File: src/rtl/stack_alu_pkg.sv
// Shared constants for the stack ALU RPN sequencer: ALU opcodes, token op codes, FSM states.
package stack_alu_pkg;

  localparam logic [2:0] ALU_IDLE = 3'b000;
  localparam logic [2:0] ALU_ADD  = 3'b100;
  localparam logic [2:0] ALU_MUL  = 3'b101;
  localparam logic [2:0] ALU_PUSH = 3'b110;
  localparam logic [2:0] ALU_POP  = 3'b111;

  localparam logic [1:0] TOK_ADD = 2'b00;
  localparam logic [1:0] TOK_MUL = 2'b01;

  typedef enum logic [3:0] {
    S_IDLE,
    S_PUSH,
    S_EXEC,
    S_POP1,
    S_POP2,
    S_PUSHR,
    S_FPOP,
    S_FCAP,
    S_DRAIN,
    S_RESULT
  } state_t;

endpackage

File: src/rtl/stack_alu_rpn_ctrl.sv
// Expands RPN tokens into STACK_BASED_ALU opcode sequences; operand 2 cycles, operator 5 cycles.
// Tokens are taken only in IDLE; a pending result stalls the token stream until res_ready.
module stack_alu_rpn_ctrl
  import stack_alu_pkg::*;
#(
  parameter int N        = 4,
  parameter int MAX_SIZE = 1024
) (
  input  logic         clk,
  input  logic         rst,
  input  logic         tok_valid,
  output logic         tok_ready,
  input  logic         tok_is_op,
  input  logic [1:0]   tok_op,
  input  logic [N-1:0] tok_data,
  input  logic         tok_last,
  output logic         res_valid,
  input  logic         res_ready,
  output logic [N-1:0] res_data,
  output logic         res_overflow,
  output logic         res_error,
  output logic         alu_rst,
  output logic [2:0]   alu_opcode,
  output logic [N-1:0] alu_input_data,
  input  logic [N-1:0] alu_output_data,
  input  logic         alu_overflow,
  input  logic         alu_success
);

  localparam int DW = $clog2(MAX_SIZE + 1);
  localparam logic [DW-1:0] DMAX = DW'(MAX_SIZE);
  localparam logic [DW-1:0] D0   = DW'(0);
  localparam logic [DW-1:0] D1   = DW'(1);
  localparam logic [DW-1:0] D2   = DW'(2);

  state_t        state, state_nx;
  logic [DW-1:0] depth, depth_nx;
  logic [DW-1:0] depth_inc;
  logic [N-1:0]  acc, acc_nx;
  logic          is_mul, is_mul_nx;
  logic          last, last_nx;
  logic          ovf, ovf_nx;
  logic          err, err_nx;
  logic          tok_fire;

  assign alu_rst      = ~rst;
  assign tok_ready    = (state == S_IDLE) & rst;
  assign tok_fire     = tok_valid & tok_ready;
  assign depth_inc    = depth + 1'b1;
  assign res_valid    = (state == S_RESULT);
  assign res_data     = (res_valid && !err) ? acc : '0;
  assign res_overflow = res_valid & ovf;
  assign res_error    = res_valid & err;

  always_ff @(posedge clk or negedge rst) begin
    if (!rst) begin
      state  <= S_IDLE;
      depth  <= '0;
      acc    <= '0;
      is_mul <= 1'b0;
      last   <= 1'b0;
      ovf    <= 1'b0;
      err    <= 1'b0;
    end else begin
      state  <= state_nx;
      depth  <= depth_nx;
      acc    <= acc_nx;
      is_mul <= is_mul_nx;
      last   <= last_nx;
      ovf    <= ovf_nx;
      err    <= err_nx;
    end
  end

  always_comb begin
    state_nx       = state;
    depth_nx       = depth;
    acc_nx         = acc;
    is_mul_nx      = is_mul;
    last_nx        = last;
    ovf_nx         = ovf;
    err_nx         = err;
    alu_opcode     = ALU_IDLE;
    alu_input_data = '0;
    case (state)
      S_IDLE: begin
        if (tok_fire) begin
          last_nx = tok_last;
          if (!tok_is_op) begin
            if (depth == DMAX) begin
              err_nx   = 1'b1;
              state_nx = S_DRAIN;
            end else begin
              acc_nx   = tok_data;
              state_nx = S_PUSH;
            end
          end else if (depth < D2 || (tok_op != TOK_ADD && tok_op != TOK_MUL)) begin
            err_nx   = 1'b1;
            state_nx = S_DRAIN;
          end else begin
            is_mul_nx = (tok_op == TOK_MUL);
            state_nx  = S_EXEC;
          end
        end
      end
      // Both pushes share the end-of-expression check on the post-push depth.
      S_PUSH, S_PUSHR: begin
        alu_opcode     = ALU_PUSH;
        alu_input_data = acc;
        depth_nx       = depth_inc;
        if (!last) begin
          state_nx = S_IDLE;
        end else if (depth_inc == D1) begin
          state_nx = S_FPOP;
        end else begin
          err_nx   = 1'b1;
          state_nx = S_DRAIN;
        end
      end
      S_EXEC: begin
        alu_opcode = is_mul ? ALU_MUL : ALU_ADD;
        state_nx   = S_POP1;
      end
      // The ALU answer from EXEC lands here while the first operand pop is issued.
      S_POP1: begin
        alu_opcode = ALU_POP;
        depth_nx   = depth - 1'b1;
        acc_nx     = alu_output_data;
        ovf_nx     = ovf | alu_overflow;
        if (!alu_success) begin
          err_nx   = 1'b1;
          state_nx = S_DRAIN;
        end else begin
          state_nx = S_POP2;
        end
      end
      S_POP2: begin
        alu_opcode = ALU_POP;
        depth_nx   = depth - 1'b1;
        state_nx   = S_PUSHR;
      end
      S_FPOP: begin
        alu_opcode = ALU_POP;
        depth_nx   = depth - 1'b1;
        state_nx   = S_FCAP;
      end
      S_FCAP: begin
        acc_nx = alu_output_data;
        if (!alu_success) begin
          err_nx   = 1'b1;
          state_nx = S_DRAIN;
        end else begin
          state_nx = S_RESULT;
        end
      end
      S_DRAIN: begin
        if (depth != D0) begin
          alu_opcode = ALU_POP;
          depth_nx   = depth - 1'b1;
        end
        if (depth <= D1) state_nx = S_RESULT;
      end
      S_RESULT: begin
        if (res_ready) begin
          acc_nx   = '0;
          ovf_nx   = 1'b0;
          err_nx   = 1'b0;
          last_nx  = 1'b0;
          state_nx = S_IDLE;
        end
      end
      default: state_nx = S_IDLE;
    endcase
  end

endmodule

File: config.mk
export PLATFORM = ihp-sg13g2
export DESIGN_NAME = stack_alu_rpn_ctrl
export DESIGN_NICKNAME = d
export VERILOG_FILES = /design/src/rtl/stack_alu_pkg.sv /design/src/rtl/stack_alu_rpn_ctrl.sv
export SDC_FILE = /design/constraint.sdc
export NUM_CORES = 1
export LEC_CHECK = 0
export BUFFER_PORTS_ARGS = -buffer_cell sg13g2_buf_2
export CORE_ASPECT_RATIO = 0.7
export CORE_MARGIN = 30
export CORE_UTILIZATION = 35
export CTS_CLUSTER_DIAMETER = 150
export CTS_CLUSTER_SIZE = 5
export DETAILED_ROUTE_END_ITERATION = 16
export PLACE_DENSITY = 0.51
export SYNTH_ARGS = -nofsm -noshare
export SYNTH_HDL_FRONTEND = slang
export SYNTH_SLANG_ARGS = --single-unit
export TNS_END_PERCENT = 30
File: constraint.sdc
create_clock -name clk -period 3.6 [get_ports clk]
set_clock_uncertainty 0.1 [all_clocks]
set_input_delay 0.54 -clock clk [delete_from_list [all_inputs] [get_ports clk]]
set_output_delay 0.54 -clock clk [all_outputs]
set_load 0.03 [all_outputs]
==> flow_metrics.env, run 1 <==
export IMPL_drc=0
export IMPL_well_tap_count=0
export IMPL_cp_end_kind="output port"
export IMPL_ys_ff_latch=23
export IMPL_numCtsBuffers=5
export IMPL_via_count=1557
export IMPL_synth_area_um2=3017
export IMPL_synthFlopType="dfrbpq_1"
export IMPL_p_per_area_nw_per_um2=357.6
export IMPL_drv_slew=0
export IMPL_reg2reg_to="depth[2]"
export IMPL_hp_start="ovf"
export IMPL_status="completed"
export IMPL_clockBufferDepth=2
export IMPL_postCtsResizedCells=0
export IMPL_power_net_switching_mw=0.4381
export IMPL_drive_gt1_frac=0.1700
export IMPL_use_metal2=0.08014
export IMPL_syn_avg_cell_area_um2=14.30
export IMPL_yosysSeqAreaShare=0.3735
export IMPL_fin_nets=272
export IMPL_grt_max_degree=9
export IMPL_cts_tree="built"
export IMPL_rsz0062_at_grt="false"
export IMPL_tightest_slew_ns=0.4712
export IMPL_grt_ovfl_total=0
export IMPL_avgViaCountPerCell=6.154
export IMPL_timing_fmax_mhz=456.9
export IMPL_initialDrtViolationCount=62
export IMPL_fin_crit_ns=2.189
export IMPL_hold_path_depth=2
export IMPL_finalCritPeriodShare=0.6080
export IMPL_cts_root_buf="buf_4"
export IMPL_cts_sinks=23
export IMPL_ios=34
export IMPL_n_fill_cell=556
export IMPL_final_common_cell="buf_2"
export IMPL_place_ws_ns=1.615
export IMPL_critPathArrivalTime_ns=1.55
export IMPL_worst_hold_slack_ns=0.1892
export IMPL_synth_cell_type_count=30
export IMPL_holdBufCountCts=0
export IMPL_internal_power_mw=0.7715
export IMPL_maxCapViolations=0
export IMPL_num_rows=20
export IMPL_max_slew_margin_rel=0.8121
export IMPL_grt_usage=0.03945
export IMPL_combPwrFrac=0.428
export IMPL_critPathKind="reg -> out"
export IMPL_yosysWarnings=1
export IMPL_grt_pass1_vias=1724
export IMPL_r2r_slack_ns=1.87
export IMPL_io_buffers=33
export IMPL_dp_hpwl_mm=5.511
export IMPL_fp_dieH_um=137.7
export IMPL_syn_nets=229
export IMPL_regToRegStartpoint="depth[1]"
export IMPL_grtUsagemetal3=0.07744
export IMPL_setup_viol=0
export IMPL_pwr_share_clk=0.090
export IMPL_postCtsSetupBuffers=0
export IMPL_holdPathEnd="ovf"
export IMPL_reg2regPathDepth=5
export IMPL_seqPwrFrac=0.482
export IMPL_grt_antenna_before_repair=0
export IMPL_worstPathMaxFanout=8
export IMPL_drtAntennaViolNets=0
export IMPL_fp_dieW_um=171.0
export IMPL_htree_levels=2
export IMPL_clk_latency_ns=0.19
export IMPL_dieArea_um2=23540
export IMPL_syn_inst=211
export IMPL_globalRoute_busiestLayer="Metal2"
export IMPL_mostFrequentLayoutCells="33 x buf_2, 23 x dfrbpq_1, 20 x inv_1"
export IMPL_wl_per_cell_um=26.77
export IMPL_grt_pass1_wl_mm=10.68
export IMPL_hold_viol=0
export IMPL_place_congestion=0.5080
export IMPL_ir_drop_uv=3677
export IMPL_tns_ns=0
export IMPL_finalWirelength_mm=6.773
export IMPL_worst_endpoint_required_ns=2.96
export IMPL_clkTransAtPathRegs_ns=0.05
export IMPL_start_kind="flop"
export IMPL_drv_fanout=0
export IMPL_first_pass_iters=4
export IMPL_leakage_nw=318.6
export IMPL_area_growth_pct=12.15
export IMPL_switching_share=0.3621
export IMPL_hp_class="reg -> reg"
export IMPL_fin_ws_ns=1.411
export IMPL_coreArea_um2=8346
export IMPL_globalRoutemetal4Util=0
export IMPL_initial_utilization=0.3615
export IMPL_antenna_diode_count=0
-- per-layer routing --
layer   wire (um)  share of wire  vias to the layer above
Metal5          0              0                        -
Metal4         27         0.0040                        0
Metal3       3626           0.54                        6
Metal2       3120           0.46                      707
Metal1          -              -                      844
-- stage by stage --
stage	instance area, um2	power (mW)	cells	util
floorplan	3017	0.9761	211	-
global placement	3306	1.117	247	0.3961
global route	3384	1.294	253	0.4054
CTS	3384	1.224	253	0.4054
detailed placement	3306	1.110	247	0.3961
finish	3384	1.210	253	0.4054
-- registers in the layout, indices dropped and copies added, names as in the netlist --
name,flops
acc,4
depth,11
state,4
err,1
is_mul,1
last,1
ovf,1
-- kinds of logic after synthesis --
kind of cell              count (synthesis)  synth area share
buffers and inverters                    27           0.06435
and+or+nand+nor                          93            0.2941
AOI/OAI and AO/OA                        49            0.1647
xor gates and xnor gates                  9           0.04330
DFF                                      23            0.3735
muxes                                    10           0.06014
-- worst max-delay path: stages (launching register included) --
cell      delay, ns
dfrbpq_1       0.25
nor4_2         0.30
nand3_1        0.32
a22oi_1        0.30
inv_1          0.07
buf_2          0.12
-- cell usage after synthesis, types with 2 or more instances --
master	number	area (um2)
nor4_2	3	65.32
dfrbpq_1	23	1127
nand4_1	5	54.43
buf_1	6	43.55
buf_8	2	47.17
xor2_1	3	43.55
a21o_1	5	63.50
and4_1	2	29.03
a22oi_1	10	108.5
nor4_1	2	21.77
nand2b_1	6	54.43
a221oi_1	2	29.03
nand3_1	9	81.65
nor2_1	12	87.09
or4_1	2	29.03
and2_1	14	127.0
o21ai_1	13	117.9
xnor2_1	6	87.09
nor2b_1	3	27.22
nor3_1	10	90.72
nand3b_1	2	25.40
or2_1	4	36.29
nand2_1	16	116.1
a21oi_1	18	163.3
mux2_1	10	181.4
inv_1	19	103.4
-- power groups by stage --
| stage | sequential (mW) | clock [mW] | combinational (mW) |
|---|---|---|---|
| 5_1_grt | 0.597 | 0.122 | 0.576 |
| 3_3_place_gp | 0.589 | 0 | 0.528 |
| 4_1_cts | 0.585 | 0.114 | 0.524 |
| 6_report | 0.583 | 0.109 | 0.518 |
| 3_5_place_dp | 0.590 | 0 | 0.520 |
| 2_1_floorplan | 0.553 | 0 | 0.423 |
-- worst max path at each step --
stage	startpoint	to	slack, ns	depth (start not counted)
2_1_floorplan	depth[1]	alu_opcode[1]	1.88	5
3_3_place_gp	depth[1]	alu_opcode[1]	1.69	5
3_5_place_dp	depth[1]	alu_opcode[1]	1.62	5
4_1_cts	depth[1]	alu_opcode[1]	1.39	5
5_1_grt	depth[1]	alu_opcode[1]	1.28	5
6_report	depth[1]	alu_opcode[1]	1.41	5
-- final cells by class --
type | count | area, um2 | area share
inverter | 19 | 103.4 | 0.03056
clock inverter | 1 | 5.443 | 0.001609
multi-input combinational | 161 | 1696 | 0.5013
clock buffer | 5 | 72.58 | 0.02145
timing repair buffer | 44 | 379.2 | 0.1121
sequential | 23 | 1127 | 0.3330
(Power assumes the default switching activity.)
==> inputs of run 2 (changes only) <==
==> constraint.sdc (replaced) <==
create_clock -name clk -period 2.2 [get_ports clk]
set_clock_uncertainty 0.1 [all_clocks]
set_input_delay 0.33 -clock clk [delete_from_list [all_inputs] [get_ports clk]]
set_output_delay 0.33 -clock clk [all_outputs]
set_load 0.03 [all_outputs]
==> run 2 against run 1 <==
Final cell count increased by 2.0%. Register-to-register slack got worse by 1.4 ns. Clock-buffer cell count is the same. Clock power grew 72%.
==> flow_metrics.env, run 2 (same netlist as run 1, synthesis figures left out) <==
export IMPL_status="completed"
export IMPL_regToRegStartpoint="depth[1]"
export IMPL_drv_slew=0
export IMPL_cts_root_buf="buf_4"
export IMPL_hold_viol=0
export IMPL_via_count=1606
export IMPL_clockBufferDepth=2
export IMPL_antenna_diode_count=0
export IMPL_num_rows=20
export IMPL_leakage_nw=318.0
export IMPL_dp_hpwl_mm=5.697
export IMPL_largest_reg_flops=11
export IMPL_mostFrequentLayoutCells="33 x buf_2, 23 x dfrbpq_1, 20 x inv_1"
export IMPL_cts_sinks=23
export IMPL_grt_usage=0.03999
export IMPL_crit_family="simple AND/OR/NAND/NOR gates"
export IMPL_rsz0062_at_grt="false"
export IMPL_numCtsBuffers=5
export IMPL_area_growth_pct=13.35
export IMPL_grt_pass1_vias=1723
export IMPL_instances_no_fill=258
export IMPL_worst_hold_slack_ns=0.1983
export IMPL_critPathSlowestCell="nand3_1"
export IMPL_max_stage_delay_ns=0.33
export IMPL_place_congestion=0.5068
export IMPL_initialDrtViolationCount=46
export IMPL_critPathArrivalTime_ns=1.58
export IMPL_worstPathCellList="nor4_2 > nand3_1 > a22oi_1 > inv_1 > buf_2"
export IMPL_final_common_cell="buf_2"
export IMPL_hp_start="ovf"
export IMPL_worst_endpoint_required_ns=1.77
export IMPL_grt_max_degree=9
export IMPL_htree_levels=2
export IMPL_reg2reg_to="depth[2]"
export IMPL_ir_drop_uv=10830
export IMPL_timing_fmax_mhz=498.5
export IMPL_reg2regPathDepth=5
export IMPL_fin_nets=277
export IMPL_tns_ns=0
export IMPL_clk_latency_ns=0.20
export IMPL_start_kind="flop"
export IMPL_worstPathMaxFanout=8
export IMPL_largest_register="depth"
export IMPL_finalCritPeriodShare=0.9117
export IMPL_initial_utilization=0.3615
export IMPL_crit_buf_inv=2
export IMPL_r2r_slack_ns=0.43
export IMPL_coreArea_um2=8346
export IMPL_finalWirelength_mm=6.960
export IMPL_first_pass_iters=4
export IMPL_avgViaCountPerCell=6.225
export IMPL_postCtsSetupBuffers=0
export IMPL_setup_viol=0
export IMPL_max_slew_margin_rel=0.8500
export IMPL_grt_pass1_wl_mm=10.77
export IMPL_dp_cells=252
export IMPL_fp_dieW_um=171.0
export IMPL_fp_dieH_um=137.7
export IMPL_critPathKind="reg -> out"
export IMPL_fin_crit_ns=2.006
export IMPL_hold_path_depth=2
export IMPL_drc=0
export IMPL_cp_end_kind="output port"
export IMPL_clkTransAtPathRegs_ns=0.05
export IMPL_hp_class="reg -> reg"
export IMPL_postCtsResizedCells=0
export IMPL_holdPathEnd="ovf"
export IMPL_tightest_slew_ns=0.3760
export IMPL_drive_gt1_frac=0.1667
export IMPL_drv_fanout=0
export IMPL_ios=34
export IMPL_well_tap_count=0
export IMPL_p_per_area_nw_per_um2=591.5
export IMPL_wl_per_cell_um=26.98
export IMPL_drtAntennaViolNets=0
export IMPL_dieArea_um2=23540
export IMPL_grt_antenna_before_repair=0
export IMPL_io_buffers=33
export IMPL_top_regs="depth x11, acc x4, state x4"
export IMPL_grt_ovfl_total=0
export IMPL_holdBufCountCts=0
export IMPL_maxCapViolations=0
export IMPL_cts_tree="built"
run 2: cell count changes in the layout (fill, tap and decap cells not counted):
cell | before | now
buf_1 | 11 | 16
run 2: layout make-up:
class                   count  area, um2
fillers                   550       4926
multi-input cells         161       1696
flip-flops and latches     23       1127
clock inverters             1      5.443
clock buffers               5      72.58
inverters                  19      103.4
repair buffers             49      415.5
run 2: worst max path at each step:
| stage | slack, ns | end | start | cells after the start |
|---|---|---|---|---|
| 2_1_floorplan | 0.69 | alu_opcode[1] | depth[1] | 5 |
| 3_3_place_gp | 0.50 | alu_opcode[1] | depth[1] | 5 |
| 3_5_place_dp | 0.44 | alu_opcode[1] | depth[1] | 5 |
| 4_1_cts | 0.21 | alu_opcode[1] | depth[1] | 5 |
| 5_1_grt | 0.07 | alu_opcode[1] | depth[1] | 5 |
| 6_report | 0.19 | alu_opcode[1] | depth[1] | 5 |
run 2: metal layers:
metal / up-vias / global-route usage / wire, um
Metal5: - / 0 / 0
Metal1: 850 / - / -
Metal2: 733 / 0.07996 / 3135
Metal4: 0 / 0 / 78
Metal3: 23 / 0.07953 / 3746
run 2: worst min-delay path: cells and delay by family (launching register included):
family         cells  cell delay, ns
AO/OA/AOI/OAI      2            0.08
flip-flops         1            0.19
run 2: where the power goes:
| group | switching, mW | total [mW] | internal, mW |
|---|---|---|---|
| registers | 0.141 | 0.952 | 0.811 |
| clock network | 0.101 | 0.187 | 0.0854 |
| logic | 0.508 | 0.885 | 0.377 |
run 2: metrics by stage:
| stage | worst slack (ns) | util | total power [mW] | instance area (um2) |
|---|---|---|---|---|
| 5_1_grt | 0.07416 | 0.4098 | 2.152 | 3420 |
| 4_1_cts | 0.2119 | 0.4098 | 2.035 | 3420 |
| 2_1_floorplan | 0.6886 | - | 1.597 | 3017 |
| 6_report | 0.1942 | 0.4098 | 2.023 | 3420 |
| 3_5_place_dp | 0.4447 | 0.4004 | 1.847 | 3342 |
| 3_3_place_gp | 0.5033 | 0.4004 | 1.852 | 3342 |
==> inputs of run 3 (changes only) <==
--- a/config.mk
+++ b/config.mk
@@ -12,7 +12,7 @@
 export CTS_CLUSTER_DIAMETER = 150
 export CTS_CLUSTER_SIZE = 5
 export DETAILED_ROUTE_END_ITERATION = 16
-export PLACE_DENSITY = 0.51
+export PLACE_DENSITY = 0.52
 export SYNTH_ARGS = -nofsm -noshare
 export SYNTH_HDL_FRONTEND = slang
 export SYNTH_SLANG_ARGS = --single-unit
==> run 3 against run 2 <==
Critical path depth did not move. Setup slack improved by 0.033 ns. Maximum frequency rose by 1.7%. Clock power fell by 4%. Combinational power fell by 3.4%. Sequential power rose by 0.7%. Hold slack got worse by 0.0099 ns. Die area did not move. Critical endpoint unchanged. Largest power group unchanged.
==> flow_metrics.env, run 3 (same netlist as run 1, synthesis figures left out) <==
export IMPL_status="completed"
export IMPL_fp_dieW_um=171.0
export IMPL_start_kind="flop"
export IMPL_clk_latency_ns=0.19
export IMPL_cts_sinks=23
export IMPL_drive_gt1_frac=0.1686
export IMPL_regToRegStartpoint="depth[1]"
export IMPL_final_common_cell="buf_2"
export IMPL_hp_start="ovf"
export IMPL_multi_input_area_um2=1696
export IMPL_area_growth_pct=12.63
export IMPL_regArea_um2=1127
export IMPL_num_rows=20
export IMPL_postCtsSetupBuffers=0
export IMPL_rsz0062_at_grt="false"
export IMPL_critPathArrivalTime_ns=1.54
export IMPL_initialDrtViolationCount=92
export IMPL_maxCapViolations=0
export IMPL_dieArea_um2=23540
export IMPL_cts_root_buf="buf_4"
export IMPL_place_ws_ns=0.4272
export IMPL_reg2regPathDepth=5
export IMPL_antenna_diode_count=0
export IMPL_reg2reg_to="depth[2]"
export IMPL_tns_ns=0
export IMPL_well_tap_count=0
export IMPL_crit_buf_inv=2
export IMPL_ios=34
export IMPL_setup_viol=0
export IMPL_cp_endpoint="alu_opcode[1]"
export IMPL_r2r_slack_ns=0.47
export IMPL_grt_ovfl_total=0
export IMPL_fin_crit_ns=1.973
export IMPL_path_depth=5
export IMPL_crit_start="depth[1]"
export IMPL_worst_endpoint_required_ns=1.77
export IMPL_worstPathMaxFanout=8
export IMPL_tightest_slew_ns=0.3510
export IMPL_clockBufferDepth=2
export IMPL_fin_ws_ns=0.2269
export IMPL_critPathSlowestCell="nand3_1"
export IMPL_p_per_area_nw_per_um2=586.7
export IMPL_top_regs="depth x11, acc x4, state x4"
export IMPL_crit_family="simple AND/OR/NAND/NOR gates"
export IMPL_dp_hpwl_mm=5.548
export IMPL_grt_pass1_vias=1685
export IMPL_critPathKind="reg -> out"
export IMPL_grt_pass1_wl_mm=10.56
export IMPL_htree_levels=2
export IMPL_clkTransAtPathRegs_ns=0.05
export IMPL_drc=0
export IMPL_wl_per_cell_um=26.73
export IMPL_largest_register="depth"
export IMPL_grt_usage=0.03924
export IMPL_numCtsBuffers=5
export IMPL_fp_dieH_um=137.7
export IMPL_drv_fanout=0
export IMPL_via_count=1572
export IMPL_timing_fmax_mhz=506.8
export IMPL_cts_tree="built"
export IMPL_fin_nets=274
export IMPL_cp_end_kind="output port"
export IMPL_max_stage_delay_ns=0.32
export IMPL_max_slew_margin_rel=0.8600
export IMPL_leakage_nw=319.2
export IMPL_coreArea_um2=8346
export IMPL_avgViaCountPerCell=6.165
export IMPL_finalCritPeriodShare=0.8969
export IMPL_worstPathCellList="nor4_2 > nand3_1 > a22oi_1 > inv_1 > buf_2"
export IMPL_hold_viol=0
export IMPL_postCtsResizedCells=0
export IMPL_holdBufCountCts=0
export IMPL_place_congestion=0.4841
export IMPL_ir_drop_uv=3500
export IMPL_io_buffers=33
export IMPL_grt_antenna_before_repair=0
export IMPL_hp_class="reg -> reg"
export IMPL_n_fill_cell=545
export IMPL_drtAntennaViolNets=0
export IMPL_initial_utilization=0.3615
export IMPL_finalWirelength_mm=6.816
export IMPL_mostFrequentLayoutCells="33 x buf_2, 23 x dfrbpq_1, 20 x inv_1"
export IMPL_drv_slew=0
export IMPL_grt_max_degree=9
export IMPL_largest_reg_flops=11
export IMPL_first_pass_iters=7
-- run 3: power breakdown --
part	total, mW	internal, mW	switching, mW
clock network	0.180	0.0853	0.0945
logic	0.855	0.368	0.486
registers	0.959	0.811	0.148
-- run 3: final cells by class --
type	instances	area share
clock buffers	5	0.02136
clock inverters	1	0.001602
inverters	19	0.03043
multi-input cells	161	0.4992
flip-flops and latches	23	0.3316
repair buffers	46	0.1159
-- run 3: worst min-delay path by stage --
| stage | end | slack (ns) | depth (start not counted) |
|---|---|---|---|
| 6_report | ovf | 0.19 | 2 |
| 5_1_grt | err | 0.21 | 2 |
| 4_1_cts | ovf | 0.19 | 2 |
| 3_5_place_dp | ovf | 0.18 | 2 |
| 3_3_place_gp | ovf | 0.17 | 2 |
| 2_1_floorplan | ovf | 0.16 | 2 |
-- run 3: per-layer routing --
| layer | up-vias | wire length (um) | GRT usage |
|---|---|---|---|
| Metal5 | - | 0 | 0 |
| Metal4 | 0 | 52 | 0 |
| Metal3 | 14 | 3623 | 0.07610 |
| Metal2 | 712 | 3139 | 0.08089 |
| Metal1 | 846 | - | - |
-- run 3: tightest hold or removal path: cells and delay by family (launching register included) --
family         cells  cell delay [ns]
flip-flops         1             0.18
AO/OA/AOI/OAI      2             0.07
-- run 3: per-stage QoR --
step	hold slack, ns	area [um2]	instances	util	power, mW
after CTS	0.1913	3398	255	0.4072	2.007
after global placement	0.1733	3320	249	0.3978	1.837
after floorplan	0.1602	3017	211	-	1.597
after detailed placement	0.1771	3320	249	0.3978	1.822
after global routing	0.2133	3398	255	0.4072	2.124
final	0.1884	3398	255	0.4072	1.994
